[src/rtl/rps_pkg.sv]
// Shared definitions for the rock-paper-scissors blocks: result codes, match
// states, and the digit helpers used by the score display.
package rps_pkg;

  localparam logic [1:0] RES_WIN     = 2'd0;
  localparam logic [1:0] RES_LOSE    = 2'd1;
  localparam logic [1:0] RES_TIE     = 2'd2;
  localparam logic [1:0] RES_ILLEGAL = 2'd3;

  typedef enum logic [1:0] {
    ST_PLAYING    = 2'b01,
    ST_MATCH_OVER = 2'b10
  } state_t;

  localparam logic [7:0] SEG_BLANK = 8'hFF;
  localparam logic [6:0] SCORE_MAX = 7'd99;

  // Active-low {dp,g,f,e,d,c,b,a}; anything that is not a decimal digit is dark.
  function automatic logic [7:0] seg_lut(input logic [3:0] code);
    logic [7:0] s;
    case (code)
      4'd0:    s = 8'hC0;
      4'd1:    s = 8'hF9;
      4'd2:    s = 8'hA4;
      4'd3:    s = 8'hB0;
      4'd4:    s = 8'h99;
      4'd5:    s = 8'h92;
      4'd6:    s = 8'h82;
      4'd7:    s = 8'hF8;
      4'd8:    s = 8'h80;
      4'd9:    s = 8'h90;
      default: s = SEG_BLANK;
    endcase
    return s;
  endfunction

  function automatic logic [6:0] sat_inc(input logic [6:0] v);
    return (v >= SCORE_MAX) ? SCORE_MAX : v + 7'd1;
  endfunction

  function automatic logic [3:0] tens_of(input logic [6:0] v);
    logic [3:0] t;
    t = 4'd0;
    for (int k = 1; k < 10; k++) begin
      if (v >= 7'(k * 10)) t = 4'(k);
    end
    return t;
  endfunction

  function automatic logic [3:0] ones_of(input logic [6:0] v);
    return 4'(v - 7'(tens_of(v)) * 7'd10);
  endfunction

endpackage

[src/rtl/rps_score_tracker_if.sv]
// Result handshake from the round engine into the score tracker.
interface rps_score_tracker_if;
  logic       result_valid;
  logic [1:0] result_code;
  logic       new_match;

  modport master (output result_valid, output result_code, output new_match);
  modport slave  (input  result_valid, input  result_code, input  new_match);
endinterface

[src/rtl/seg7_scanner.sv]
// Four-digit multiplexed seven-segment driver: rotates digits 3..0, one slot
// per SCAN_DELAY cycles, with registered segment and digit-enable outputs.
module seg7_scanner
  import rps_pkg::*;
#(
  parameter int SCAN_DELAY = 2500
) (
  input  logic            clk,
  input  logic            reset_n,
  input  logic [3:0][3:0] digits,
  input  logic [3:0]      blank,
  output logic [7:0]      seg,
  output logic [3:0]      digit_sel
);

  localparam int CW = (SCAN_DELAY > 1) ? $clog2(SCAN_DELAY) : 1;

  logic [CW-1:0] scan_cnt_reg;
  logic [1:0]    idx_reg;
  logic [7:0]    glyph [4];
  logic          advance;

  genvar gi;
  generate
    for (gi = 0; gi < 4; gi++) begin : g_glyph
      assign glyph[gi] = blank[gi] ? SEG_BLANK : seg_lut(digits[gi]);
    end
  endgenerate

  assign advance = (scan_cnt_reg == CW'(SCAN_DELAY - 1));

  // Segments and enable are captured together so a slot never shows a
  // neighbour's glyph.
  always_ff @(posedge clk or negedge reset_n) begin
    if (!reset_n) begin
      scan_cnt_reg <= '0;
      idx_reg      <= 2'd3;
      seg          <= SEG_BLANK;
      digit_sel    <= 4'b1111;
    end else if (advance) begin
      scan_cnt_reg <= '0;
      idx_reg      <= idx_reg - 2'd1;
      seg          <= glyph[idx_reg];
      digit_sel    <= ~(4'b0001 << idx_reg);
    end else begin
      scan_cnt_reg <= scan_cnt_reg + CW'(1);
    end
  end

endmodule

[src/rtl/rps_score_tracker.sv]
// Match scorekeeper for the rock-paper-scissors game: turns round results into
// tallies, declares a first-to-WIN_TARGET champion and drives the score display.
module rps_score_tracker
  import rps_pkg::*;
#(
  parameter int WIN_TARGET = 3,
  parameter int SCAN_DELAY = 2500,
  parameter int BLINK_DIV  = 25000000
) (
  input  logic               clk,
  input  logic               reset_n,
  rps_score_tracker_if.slave eng,
  output logic [6:0]         score_player,
  output logic [6:0]         score_cpu,
  output logic [6:0]         ties,
  output logic               match_over,
  output logic               player_champion,
  output logic               cpu_champion,
  output logic               code_err,
  output logic [7:0]         seg,
  output logic [3:0]         digit_sel
);

  localparam int BW = $clog2(BLINK_DIV + 1);

  state_t        state_reg, state_next;
  logic [6:0]    player_reg, player_next;
  logic [6:0]    cpu_reg, cpu_next;
  logic [6:0]    ties_reg, ties_next;
  logic          err_reg, err_next;
  logic          pchamp_reg, pchamp_next;
  logic          cchamp_reg, cchamp_next;
  logic          valid_q_reg, new_q_reg;
  logic [BW-1:0] blink_cnt_reg, blink_cnt_next;
  logic          blink_show_reg, blink_show_next;

  logic          result_evt, new_evt;
  logic [6:0]    player_inc, cpu_inc;

  assign result_evt = eng.result_valid & ~valid_q_reg;
  assign new_evt    = eng.new_match & ~new_q_reg;
  assign player_inc = sat_inc(player_reg);
  assign cpu_inc    = sat_inc(cpu_reg);

  always_ff @(posedge clk or negedge reset_n) begin
    if (!reset_n) begin
      state_reg      <= ST_PLAYING;
      player_reg     <= '0;
      cpu_reg        <= '0;
      ties_reg       <= '0;
      err_reg        <= 1'b0;
      pchamp_reg     <= 1'b0;
      cchamp_reg     <= 1'b0;
      valid_q_reg    <= 1'b0;
      new_q_reg      <= 1'b0;
      blink_cnt_reg  <= '0;
      blink_show_reg <= 1'b1;
    end else begin
      state_reg      <= state_next;
      player_reg     <= player_next;
      cpu_reg        <= cpu_next;
      ties_reg       <= ties_next;
      err_reg        <= err_next;
      pchamp_reg     <= pchamp_next;
      cchamp_reg     <= cchamp_next;
      valid_q_reg    <= eng.result_valid;
      new_q_reg      <= eng.new_match;
      blink_cnt_reg  <= blink_cnt_next;
      blink_show_reg <= blink_show_next;
    end
  end

  always_comb begin
    state_next      = state_reg;
    player_next     = player_reg;
    cpu_next        = cpu_reg;
    ties_next       = ties_reg;
    err_next        = err_reg;
    pchamp_next     = pchamp_reg;
    cchamp_next     = cchamp_reg;
    blink_cnt_next  = '0;
    blink_show_next = 1'b1;

    // A new match request takes priority and swallows a coincident result.
    if (new_evt) begin
      state_next  = ST_PLAYING;
      player_next = '0;
      cpu_next    = '0;
      ties_next   = '0;
      err_next    = 1'b0;
      pchamp_next = 1'b0;
      cchamp_next = 1'b0;
    end else begin
      case (state_reg)
        ST_PLAYING: begin
          if (result_evt) begin
            case (eng.result_code)
              RES_WIN: begin
                player_next = player_inc;
                if (player_inc == 7'(WIN_TARGET)) begin
                  state_next  = ST_MATCH_OVER;
                  pchamp_next = 1'b1;
                end
              end
              RES_LOSE: begin
                cpu_next = cpu_inc;
                if (cpu_inc == 7'(WIN_TARGET)) begin
                  state_next  = ST_MATCH_OVER;
                  cchamp_next = 1'b1;
                end
              end
              RES_TIE: ties_next = sat_inc(ties_reg);
              default: err_next = 1'b1;
            endcase
          end
        end
        ST_MATCH_OVER: begin
          if (blink_cnt_reg == BW'(BLINK_DIV - 1)) begin
            blink_show_next = ~blink_show_reg;
          end else begin
            blink_cnt_next  = blink_cnt_reg + BW'(1);
            blink_show_next = blink_show_reg;
          end
        end
        default: state_next = ST_PLAYING;
      endcase
    end
  end

  assign score_player    = player_reg;
  assign score_cpu       = cpu_reg;
  assign ties            = ties_reg;
  assign code_err        = err_reg;
  assign match_over      = (state_reg == ST_MATCH_OVER);
  assign player_champion = pchamp_reg & match_over;
  assign cpu_champion    = cchamp_reg & match_over;

  logic [3:0][3:0] digits;
  logic [3:0]      blank;
  logic            blink_dark;

  assign digits     = {tens_of(player_reg), ones_of(player_reg),
                       tens_of(cpu_reg), ones_of(cpu_reg)};
  assign blink_dark = ~blink_show_reg;
  assign blank[3]   = (digits[3] == 4'd0) | (blink_dark & player_champion);
  assign blank[2]   = blink_dark & player_champion;
  assign blank[1]   = (digits[1] == 4'd0) | (blink_dark & cpu_champion);
  assign blank[0]   = blink_dark & cpu_champion;

  seg7_scanner #(
    .SCAN_DELAY (SCAN_DELAY)
  ) u_scanner (
    .clk       (clk),
    .reset_n   (reset_n),
    .digits    (digits),
    .blank     (blank),
    .seg       (seg),
    .digit_sel (digit_sel)
  );

endmodule

[src/flat_wrapper.sv]
// flat-port wrapper written by rule: the top's interface ports become plain ports
module rps_score_tracker_flat import rps_pkg::*;
#(
  parameter int WIN_TARGET = 3,
  parameter int SCAN_DELAY = 2500,
  parameter int BLINK_DIV  = 25000000
)
  (clk, reset_n, score_player, score_cpu, ties, match_over, player_champion, cpu_champion, code_err, seg, digit_sel, eng_result_valid, eng_result_code, eng_new_match);
  rps_score_tracker_if eng_i ();
  input  logic clk;
  input  logic reset_n;
  output logic [6:0] score_player;
  output logic [6:0] score_cpu;
  output logic [6:0] ties;
  output logic match_over;
  output logic player_champion;
  output logic cpu_champion;
  output logic code_err;
  output logic [7:0] seg;
  output logic [3:0] digit_sel;
  input wire logic [$bits(eng_i.result_valid)-1:0] eng_result_valid;
  input wire logic [$bits(eng_i.result_code)-1:0] eng_result_code;
  input wire logic [$bits(eng_i.new_match)-1:0] eng_new_match;
  assign eng_i.result_valid = eng_result_valid;
  assign eng_i.result_code = eng_result_code;
  assign eng_i.new_match = eng_new_match;
  rps_score_tracker #(.WIN_TARGET(WIN_TARGET), .SCAN_DELAY(SCAN_DELAY), .BLINK_DIV(BLINK_DIV)) u_core (.clk(clk), .reset_n(reset_n), .eng(eng_i), .score_player(score_player), .score_cpu(score_cpu), .ties(ties), .match_over(match_over), .player_champion(player_champion), .cpu_champion(cpu_champion), .code_err(code_err), .seg(seg), .digit_sel(digit_sel));
endmodule
[config.mk]
export PLATFORM = ihp-sg13g2
export DESIGN_NAME = rps_score_tracker_flat
export DESIGN_NICKNAME = d
export VERILOG_FILES = /design/src/rtl/rps_pkg.sv /design/src/rtl/rps_score_tracker_if.sv /design/src/rtl/seg7_scanner.sv /design/src/rtl/rps_score_tracker.sv /design/src/flat_wrapper.sv
export SDC_FILE = /design/constraint.sdc
export NUM_CORES = 1
export LEC_CHECK = 0
export BUFFER_PORTS_ARGS = -buffer_cell sg13g2_buf_2
export CAP_MARGIN = 15
export CORE_UTILIZATION = 30
export DETAILED_ROUTE_END_ITERATION = 16
export SYNTH_ARGS = -nofsm -noshare
export SYNTH_HDL_FRONTEND = slang
export SYNTH_HIERARCHICAL = 1
export SYNTH_SLANG_ARGS = --single-unit
export TNS_END_PERCENT = 10
[constraint.sdc]
create_clock -name clk -period 2.8 [get_ports clk]
set_clock_uncertainty 0.1 [all_clocks]
set_input_delay 0.14 -clock clk [delete_from_list [all_inputs] [get_ports clk]]
set_output_delay 0.14 -clock clk [all_outputs]
set_load 0.05 [all_outputs]
[ihp-sg13g2_excerpts/config.mk]
# Some lines of ihp-sg13g2/config.mk
# The design's config.mk overrides what is set with ?=.
export DONT_USE_CELLS += \
sg13g2_lgcp_1 \
sg13g2_sighold \
sg13g2_slgcp_1 \
sg13g2_dfrbp_2
export CORE_MARGIN ?= 17.5
export PLACE_DENSITY ?= 0.65
export MIN_ROUTING_LAYER    ?= Metal2
export MAX_ROUTING_LAYER    ?= Metal5
[ihp-sg13g2_excerpts/tech.lef]
# Some lines of ihp-sg13g2/lef/sg13g2_tech.lef
LAYER Metal2
  TYPE ROUTING ;
  DIRECTION VERTICAL ;
  PITCH 0.48 ;
  WIDTH 0.20 ;
END Metal2
LAYER Metal3
  TYPE ROUTING ;
  DIRECTION HORIZONTAL ;
  PITCH 0.42 ;
  WIDTH 0.20 ;
END Metal3
LAYER Metal4
  TYPE ROUTING ;
  DIRECTION VERTICAL ;
  PITCH 0.48 ;
  WIDTH 0.20 ;
END Metal4
LAYER Metal5
  TYPE ROUTING ;
  DIRECTION HORIZONTAL ;
  PITCH 0.42 ;
  WIDTH 0.20 ;
END Metal5
# Some lines of ihp-sg13g2/lef/sg13g2_stdcell.lef
SITE CoreSite
  CLASS CORE ;
  SIZE 0.48 BY 3.78 ;
END CoreSite
[ihp-sg13g2_excerpts/setRC.tcl]
# Some lines of ihp-sg13g2/setRC.tcl
# kohm/um and pF/um, for estimates until the routed wires are extracted.
set_layer_rc -layer Metal2 -resistance 2.53519E-03 -capacitance 1.69121E-04
set_layer_rc -layer Metal3 -resistance 1.54329E-03 -capacitance 1.82832E-04
set_layer_rc -layer Metal4 -resistance 6.31424E-04 -capacitance 1.66454E-04
set_layer_rc -layer Metal5 -resistance 6.84051E-04 -capacitance 8.57431E-05
set_wire_rc -signal -resistance 2.07259E-03 -capacitance 1.73072E-04
set_wire_rc -clock -resistance 2.48603E-03 -capacitance 1.44812E-04
[ihp-sg13g2_excerpts/cells.lib]
/* An excerpt, not the whole library; the values are those that the flow read. Cells: for some kinds
   of gate, the type with the most instances after synthesis. Some cells of the worst setup path
   after layout are included. Some of that path's arcs have their delay table, with only the index
   points near the path's slews and loads. Of an arc's conditions, only those that set its delay on
   the path are kept. Further tables are examples, with their first few index points only. Other
   cells, attributes and tables are omitted. */
/* ihp-sg13g2/lib/sg13g2_stdcell_typ_1p20V_25C.lib */
library (sg13g2_stdcell_typ_1p20V_25C) {
  delay_model : table_lookup;
  capacitive_load_unit (1,pf);
  leakage_power_unit : "1pW";
  time_unit : "1ns";
  voltage_unit : "1V";
  nom_temperature : 25;
  nom_voltage : 1.2;
  operating_conditions (sg13g2_stdcell_typ_1p20V_25C) {
    process : 1;
    temperature : 25;
    voltage : 1.2;
  }
  power_lut_template (POWER_7x7ds1) {
    variable_1 : input_transition_time;
    variable_2 : total_output_net_capacitance;
  }
  lu_table_template (TIMING_DELAY_7x7ds1) {
    variable_1 : input_net_transition;
    variable_2 : total_output_net_capacitance;
  }
  power_lut_template (passive_POWER_7x1ds1) {
    variable_1 : input_transition_time;
  }
  cell (sg13g2_buf_1) {
    area : 7.2576;
    pin (X) {
      direction : "output";
      function : "A";
      timing () {
        related_pin : "A";
        timing_sense : positive_unate;
        timing_type : combinational;
        cell_rise (TIMING_DELAY_7x7ds1) {
          index_1 ("0.0966, 0.174");
          index_2 ("0.001, 0.0234, 0.039");
          values ( \
            "0.0829743, 0.149228, 0.192875", \
            "0.103788, 0.170779, 0.214343" \
          );
        }
      }
    }
    pin (A) {
      direction : "input";
      capacitance : 0.00226339;
    }
  }
  cell (sg13g2_dfrbpq_1) {
    area : 48.9888;
    cell_leakage_power : 510.516;
    pin (Q) {
      direction : "output";
      function : "IQ";
      timing () {
        related_pin : "CLK";
        timing_sense : non_unate;
        timing_type : rising_edge;
        cell_rise (TIMING_DELAY_7x7ds1) {
          index_1 ("0.0186, 0.0966");
          index_2 ("0.001, 0.0234");
          values ( \
            "0.156312, 0.221556", \
            "0.193883, 0.259702" \
          );
        }
      }
    }
    pin (CLK) {
      direction : "input";
      capacitance : 0.00276968;
      internal_power () {
        rise_power (passive_POWER_7x1ds1) {
          index_1 ("0.0186, 0.0966, 0.174");
          values ( \
            "0.0110468, 0.0106605, 0.0106869" \
          );
        }
      }
    }
    pin (D) {
      direction : "input";
      capacitance : 0.00141962;
    }
    pin (RESET_B) {
      direction : "input";
      capacitance : 0.00508666;
    }
    ff (IQ,IQN) {
      clear : "RESET_B'";
      clocked_on : "CLK";
      next_state : "D";
    }
  }
  cell (sg13g2_nand2_1) {
    area : 7.2576;
    cell_leakage_power : 81.2456;
    pin (Y) {
      direction : "output";
      function : "!(A*B)";
    }
    pin (A) {
      direction : "input";
      capacitance : 0.00288593;
    }
    pin (B) {
      direction : "input";
      capacitance : 0.00297812;
    }
  }
  cell (sg13g2_nor2_1) {
    area : 7.2576;
    cell_leakage_power : 82.9235;
    pin (Y) {
      direction : "output";
      function : "!(A+B)";
    }
    pin (A) {
      direction : "input";
      capacitance : 0.00304068;
    }
    pin (B) {
      direction : "input";
      capacitance : 0.00291906;
    }
  }
  cell (sg13g2_o21ai_1) {
    area : 9.072;
    cell_leakage_power : 126.64;
    pin (Y) {
      direction : "output";
      function : "!((A1+A2)*B1)";
      timing () {
        related_pin : "A2";
        timing_sense : negative_unate;
        timing_type : combinational;
        cell_rise (TIMING_DELAY_7x7ds1) {
          index_1 ("0.174, 0.3294, 0.6408");
          index_2 ("0.001, 0.0234");
          values ( \
            "0.108542, 0.286795", \
            "0.138326, 0.351492", \
            "0.182284, 0.454787" \
          );
        }
      }
      internal_power () {
        related_pin : "B1";
        rise_power (POWER_7x7ds1) {
          index_1 ("0.0186, 0.0966, 0.174");
          index_2 ("0.001, 0.0234");
          values ( \
            "0.00172614, 0.00224959", \
            "0.00156982, 0.00200902", \
            "0.00172095, 0.00186158" \
          );
        }
      }
    }
    pin (A1) {
      direction : "input";
      capacitance : 0.00337155;
    }
    pin (A2) {
      direction : "input";
      capacitance : 0.0033406;
    }
    pin (B1) {
      direction : "input";
      capacitance : 0.00320963;
    }
  }
  cell (sg13g2_or4_1) {
    area : 14.5152;
    pin (X) {
      direction : "output";
      function : "(A+B+C+D)";
      timing () {
        related_pin : "B";
        timing_sense : positive_unate;
        timing_type : combinational;
        cell_fall (TIMING_DELAY_7x7ds1) {
          index_1 ("0.0186, 0.0966");
          index_2 ("0.001, 0.0234, 0.039");
          values ( \
            "0.181325, 0.268258, 0.309495", \
            "0.207851, 0.294941, 0.336359" \
          );
        }
      }
    }
    pin (A) {
      direction : "input";
      capacitance : 0.00258785;
    }
    pin (B) {
      direction : "input";
      capacitance : 0.00249715;
    }
    pin (C) {
      direction : "input";
      capacitance : 0.00246439;
    }
    pin (D) {
      direction : "input";
      capacitance : 0.00238229;
    }
  }
  cell (sg13g2_xor2_1) {
    area : 14.5152;
    pin (X) {
      direction : "output";
      function : "(A^B)";
      timing () {
        related_pin : "B";
        timing_sense : positive_unate;
        timing_type : combinational;
        when : "!A";
        cell_rise (TIMING_DELAY_7x7ds1) {
          index_1 ("0.3294, 0.6408, 1.263");
          index_2 ("0.001, 0.0234, 0.039");
          values ( \
            "0.158904, 0.289961, 0.379787", \
            "0.203132, 0.33678, 0.426962", \
            "0.26273, 0.40308, 0.493507" \
          );
        }
      }
    }
    pin (A) {
      direction : "input";
      capacitance : 0.00574527;
    }
    pin (B) {
      direction : "input";
      capacitance : 0.00513561;
    }
  }
}
## Cells and area after synthesis, for the excerpt's cell types

Cells by type:

| cell | count | area (um2) |
|---|---|---|
| dfrbpq_1 | 79 | 3870.1 |
| nor2_1 | 62 | 450.0 |
| o21ai_1 | 55 | 499.0 |
| nand2_1 | 49 | 355.6 |
| buf_1 | 43 | 312.1 |
| xor2_1 | 22 | 319.3 |
| or4_1 | 6 | 87.1 |
| other types (27) | 342 | 3537.5 |
| total | 658 | 9430.7 |

## Slew, load and delay along the final worst setup path

Loads are pin plus wire capacitance. Wire resistance can move a delay away from a plain table lookup.

| start of the path | value |
|---|---|
| kind | reg2reg |
| launch clock arrival | 0.2980 ns |

Arcs:

| cell | pins | edge in and out | wire delay to the input (ns) | slew at the input (ns) | fanout | load (pF) | cell delay (ns) | arrival at the output (ns) |
|---|---|---|---|---|---|---|---|---|
| dfrbpq_1 | CLK to Q | rise to rise | 0.0000 | 0.0288 | 6 | 0.0231 | 0.2255 | 0.5235 |
| buf_1 | A to X | rise to rise | 0.0001 | 0.1000 | 8 | 0.0333 | 0.1776 | 0.7013 |
| nor2b_1 | B_N to Y | rise to rise | 0.0006 | 0.1416 | 2 | 0.0084 | 0.1612 | 0.8631 |
| a21oi_1 | B1 to Y | rise to fall | 0.0000 | 0.0923 | 1 | 0.0050 | 0.0561 | 0.9192 |
| o21ai_1 | A1 to Y | fall to rise | 0.0000 | 0.0675 | 8 | 0.0359 | 0.3297 | 1.2490 |
| xor2_1 | B to X | rise to rise | 0.0005 | 0.3744 | 1 | 0.0056 | 0.1925 | 1.4420 |
| xnor2_1 | B to Y | rise to fall | 0.0000 | 0.1030 | 8 | 0.0331 | 0.2163 | 1.6584 |
| o21ai_1 | A2 to Y | fall to rise | 0.0004 | 0.2060 | 1 | 0.0045 | 0.1438 | 1.8026 |
| a221oi_1 | B2 to Y | rise to fall | 0.0000 | 0.1069 | 1 | 0.0039 | 0.0960 | 1.8986 |
| or4_1 | B to X | fall to fall | 0.0000 | 0.0792 | 7 | 0.0328 | 0.3136 | 2.2123 |
| o21ai_1 | A1 to Y | fall to rise | 0.0006 | 0.1321 | 1 | 0.0032 | 0.1197 | 2.3326 |

| end of the path | value |
|---|---|
| data arrival time | 2.3326 ns |
| data required time | 2.8686 ns |
| path slack | 0.5360 ns |

==> metrics <==
Hold EP u_core/ties[1]$_DFFE_PN0P_; clk root buf buf_8; Vias between 4k and 5k; Total Routing Usage GR under 10%; DRT Pass-1 Iters 5; first-pass GRT wire length ~27,000 um; total grt overflow 0; combinational family with the most area after synthesis simple AND/OR/NAND/NOR gates; Netlist cell types 34; commonest non-fill, non-tap cell in the layout dfrbpq_1; Via-to-Cell Ratio 6.48; DRC errors left 0; hold path cells 4; worst hold path class primary input to flip-flop; Main synth FF type dfrbpq_1; TritonCTS clock tree built; row count 46; setup TNS 0 ps; most frequent cells in the layout 79 x dfrbpq_1, 62 x nor2_1, 57 x buf_1; Setup CP Type flip-flop to flip-flop; Syn Inst Count around 660; clk sinks 79; # nets final ~730; Power Density about 270 nW/um^2; area share of the largest cell type after synthesis 41.0%; Starting Density a little under a third; fmax ~440 MHz; synthesized flop and latch total between 70 and 80; fraction of layout instances using a drive strength above 1 under 10%; Die X roughly 210 um; Iter 0 DRT Violations between 200 and 250; Simple-Gate Fraction of Synth Area 29.6%; fin crit share approximately four fifths; number of diodes 0; Die ar. ~45,000 um^2; cts repair resizes 0; Final Total Pwr approximately 2800 uW; top post-synthesis cells by area dfrbpq_1 41%, o21ai_1 5.3%, nor2_1 4.8%; reg-to-reg slack, setup approximately 540 ps; routed length per placed instance 23.2 um; pin count of the biggest net entering global routing 17; worst path cell trace buf_1, nor2b_1, a21oi_1, o21ai_1, xor2_1, xnor2_1, o21ai_1, a221oi_1, or4_1, o21ai_1; CTS Buf Count 17; post-layout util 34.5%; fillers just over 2k; VDD IR max ~4.4 mV; RSZ-0062 raised after global routing no; Worst slew margin 85.1%; # IOs between 40 and 50; Taps Inserted 0; minimum clock period roughly 2300 ps; Detailed Place HPWL about 13,000 um; sequential share of the synthesized area between 40% and 50%; clock latency on the worst-skew pair 300 ps; CP max stage delay approximately 330 ps; area delta synth->final 12.4%; H-tree depth 4; R2R Path Start u_core/score_cpu[2]$_DFFE_PN0P_; deepest clock path buffer count 2; Area after DPL a little under 10,000 um^2; Final Cell Area about 11,000 um^2; mux contribution to synthesized area less than 1%; pins over their fanout limit 1; Synth Warn # 5; Least-Margin Pin Slew 374 ps; die span in y around 210 um; vias in the first global route between 4k and 5k; startpoint types flip-flop; synthesized area 9430 um^2; clock slew at reported path FFs roughly 30 ps; GPL Wtd Cong approximately 0.49; endpoints failing hold 0; initial antenna violation count 0; reg-to-reg endpoint u_core/u_scanner/seg[5]$_DFFE_PN1P_; CP max stage cell o21ai_1; HP Start eng_result_code[0]; Total Routed Length around 17,000 um; # port buffers just over 40; violated checks max-fanout violations; R2R depth 10; XOR/XNOR Fraction of Synth Area under 10%; Yosys top cell by area dfrbpq_1; Synth Area per Inst 14.3 um^2; Largest register FFs 25; Max-Cap Viols 0; core area slightly above 30,000 um^2; CP most frequent cell o21ai_1; standby leakage power around 1.3 uW; CP endpoint kind flip-flop; Data arrival, critical path about 2300 ps; Required @ worst endpoint about 2900 ps; complex-gate fraction of the synthesized area 13.4%; status finished, violations left; Synth Net Count roughly 660; Final setup violation count 0; CP Max Fanout 8; antenna viol nets, final 0; pins over their slew limit 0
[power by group]
part	internal, uW	switching [uW]	total [uW]
Clock	855	361	1220
Combinational	25.9	54.8	80.7
Sequential	1530	6.19	1540
[cell type report]
type	instances	area, um^2	area share (%)
Clock buffer	17	749	7.07
Clock inverter	1	5.44	0.0514
Inverter	36	196	1.85
Multi-Input combinational cell	488	4900	46.2
Sequential cell	79	3870	36.5
Tie cell	1	7.26	0.0685
Timing Repair Buffer	103	867	8.18
[worst max path at each step]
stage                                                      to  slack, ps                            start
after global routing      u_core/u_scanner/seg[5]$_DFFE_PN1P_        350  u_core/score_cpu[2]$_DFFE_PN0P_
after detailed placement  u_core/u_scanner/seg[5]$_DFFE_PN1P_        560  u_core/score_cpu[2]$_DFFE_PN0P_
after CTS                 u_core/u_scanner/seg[5]$_DFFE_PN1P_        550  u_core/score_cpu[2]$_DFFE_PN0P_
final                     u_core/u_scanner/seg[5]$_DFFE_PN1P_        540  u_core/score_cpu[2]$_DFFE_PN0P_
after global placement    u_core/u_scanner/seg[3]$_DFFE_PN1P_        650  u_core/score_cpu[2]$_DFFE_PN0P_
after floorplan           u_core/u_scanner/seg[1]$_DFFE_PN1P_        650  u_core/score_cpu[3]$_DFFE_PN0P_
[routing by layer]
metal   wire length, um  vias to the layer above  GRT usage, %
Metal5               32                        -             0
Metal1                -                     2453             -
Metal2             8750                     2133          12.4
Metal3             7520                      113          8.34
Metal4              522                        2        0.0589
[cell usage after synthesis, types with 19 or more instances]
master    number
dfrbpq_1      79
nor2_1        62
o21ai_1       55
nand2_1       49
buf_1         43
a21oi_1       39
inv_1         36
nand3_1       32
xnor2_1       31
and2_1        29
xor2_1        22
nand2b_1      20
nand4_1       20
nor3_1        19
[critical path: cells and delay by family, from the launching register on]
kind | cells | cell delay (ps)
AO/OA/AOI/OAI | 5 | 750
AND/OR/NAND/NOR | 2 | 470
XOR/XNOR | 2 | 410
flip-flops | 1 | 230
buffers and inverters | 1 | 180
[kinds of logic (layout without fill, tap and decap cells)]
family / after synthesis / count (layout)
muxes: 4 / 4
DFF: 79 / 79
AOI/OAI and AO/OA: 127 / 127
buffers and inverters: 90 / 157
xor gates and xnor gates: 53 / 53
other: 1 / 1
and+or+nand+nor: 304 / 304
[repair_timing]
action / in CTS / in global routing
hold buffers: 5 / 0
setup buffers: 0 / 0
hold endpoints to repair: 6 / 0
[metrics by stage]
stage	cells	setup WS [ps]	hold WS (ps)
2_1_floorplan	658	646	72.2
3_3_place_gp	702	650	143
3_5_place_dp	702	557	145
4_1_cts	725	553	69.6
5_1_grt	725	348	96.5
6_report	725	536	84.5
Power figures use the tool's default switching activity.
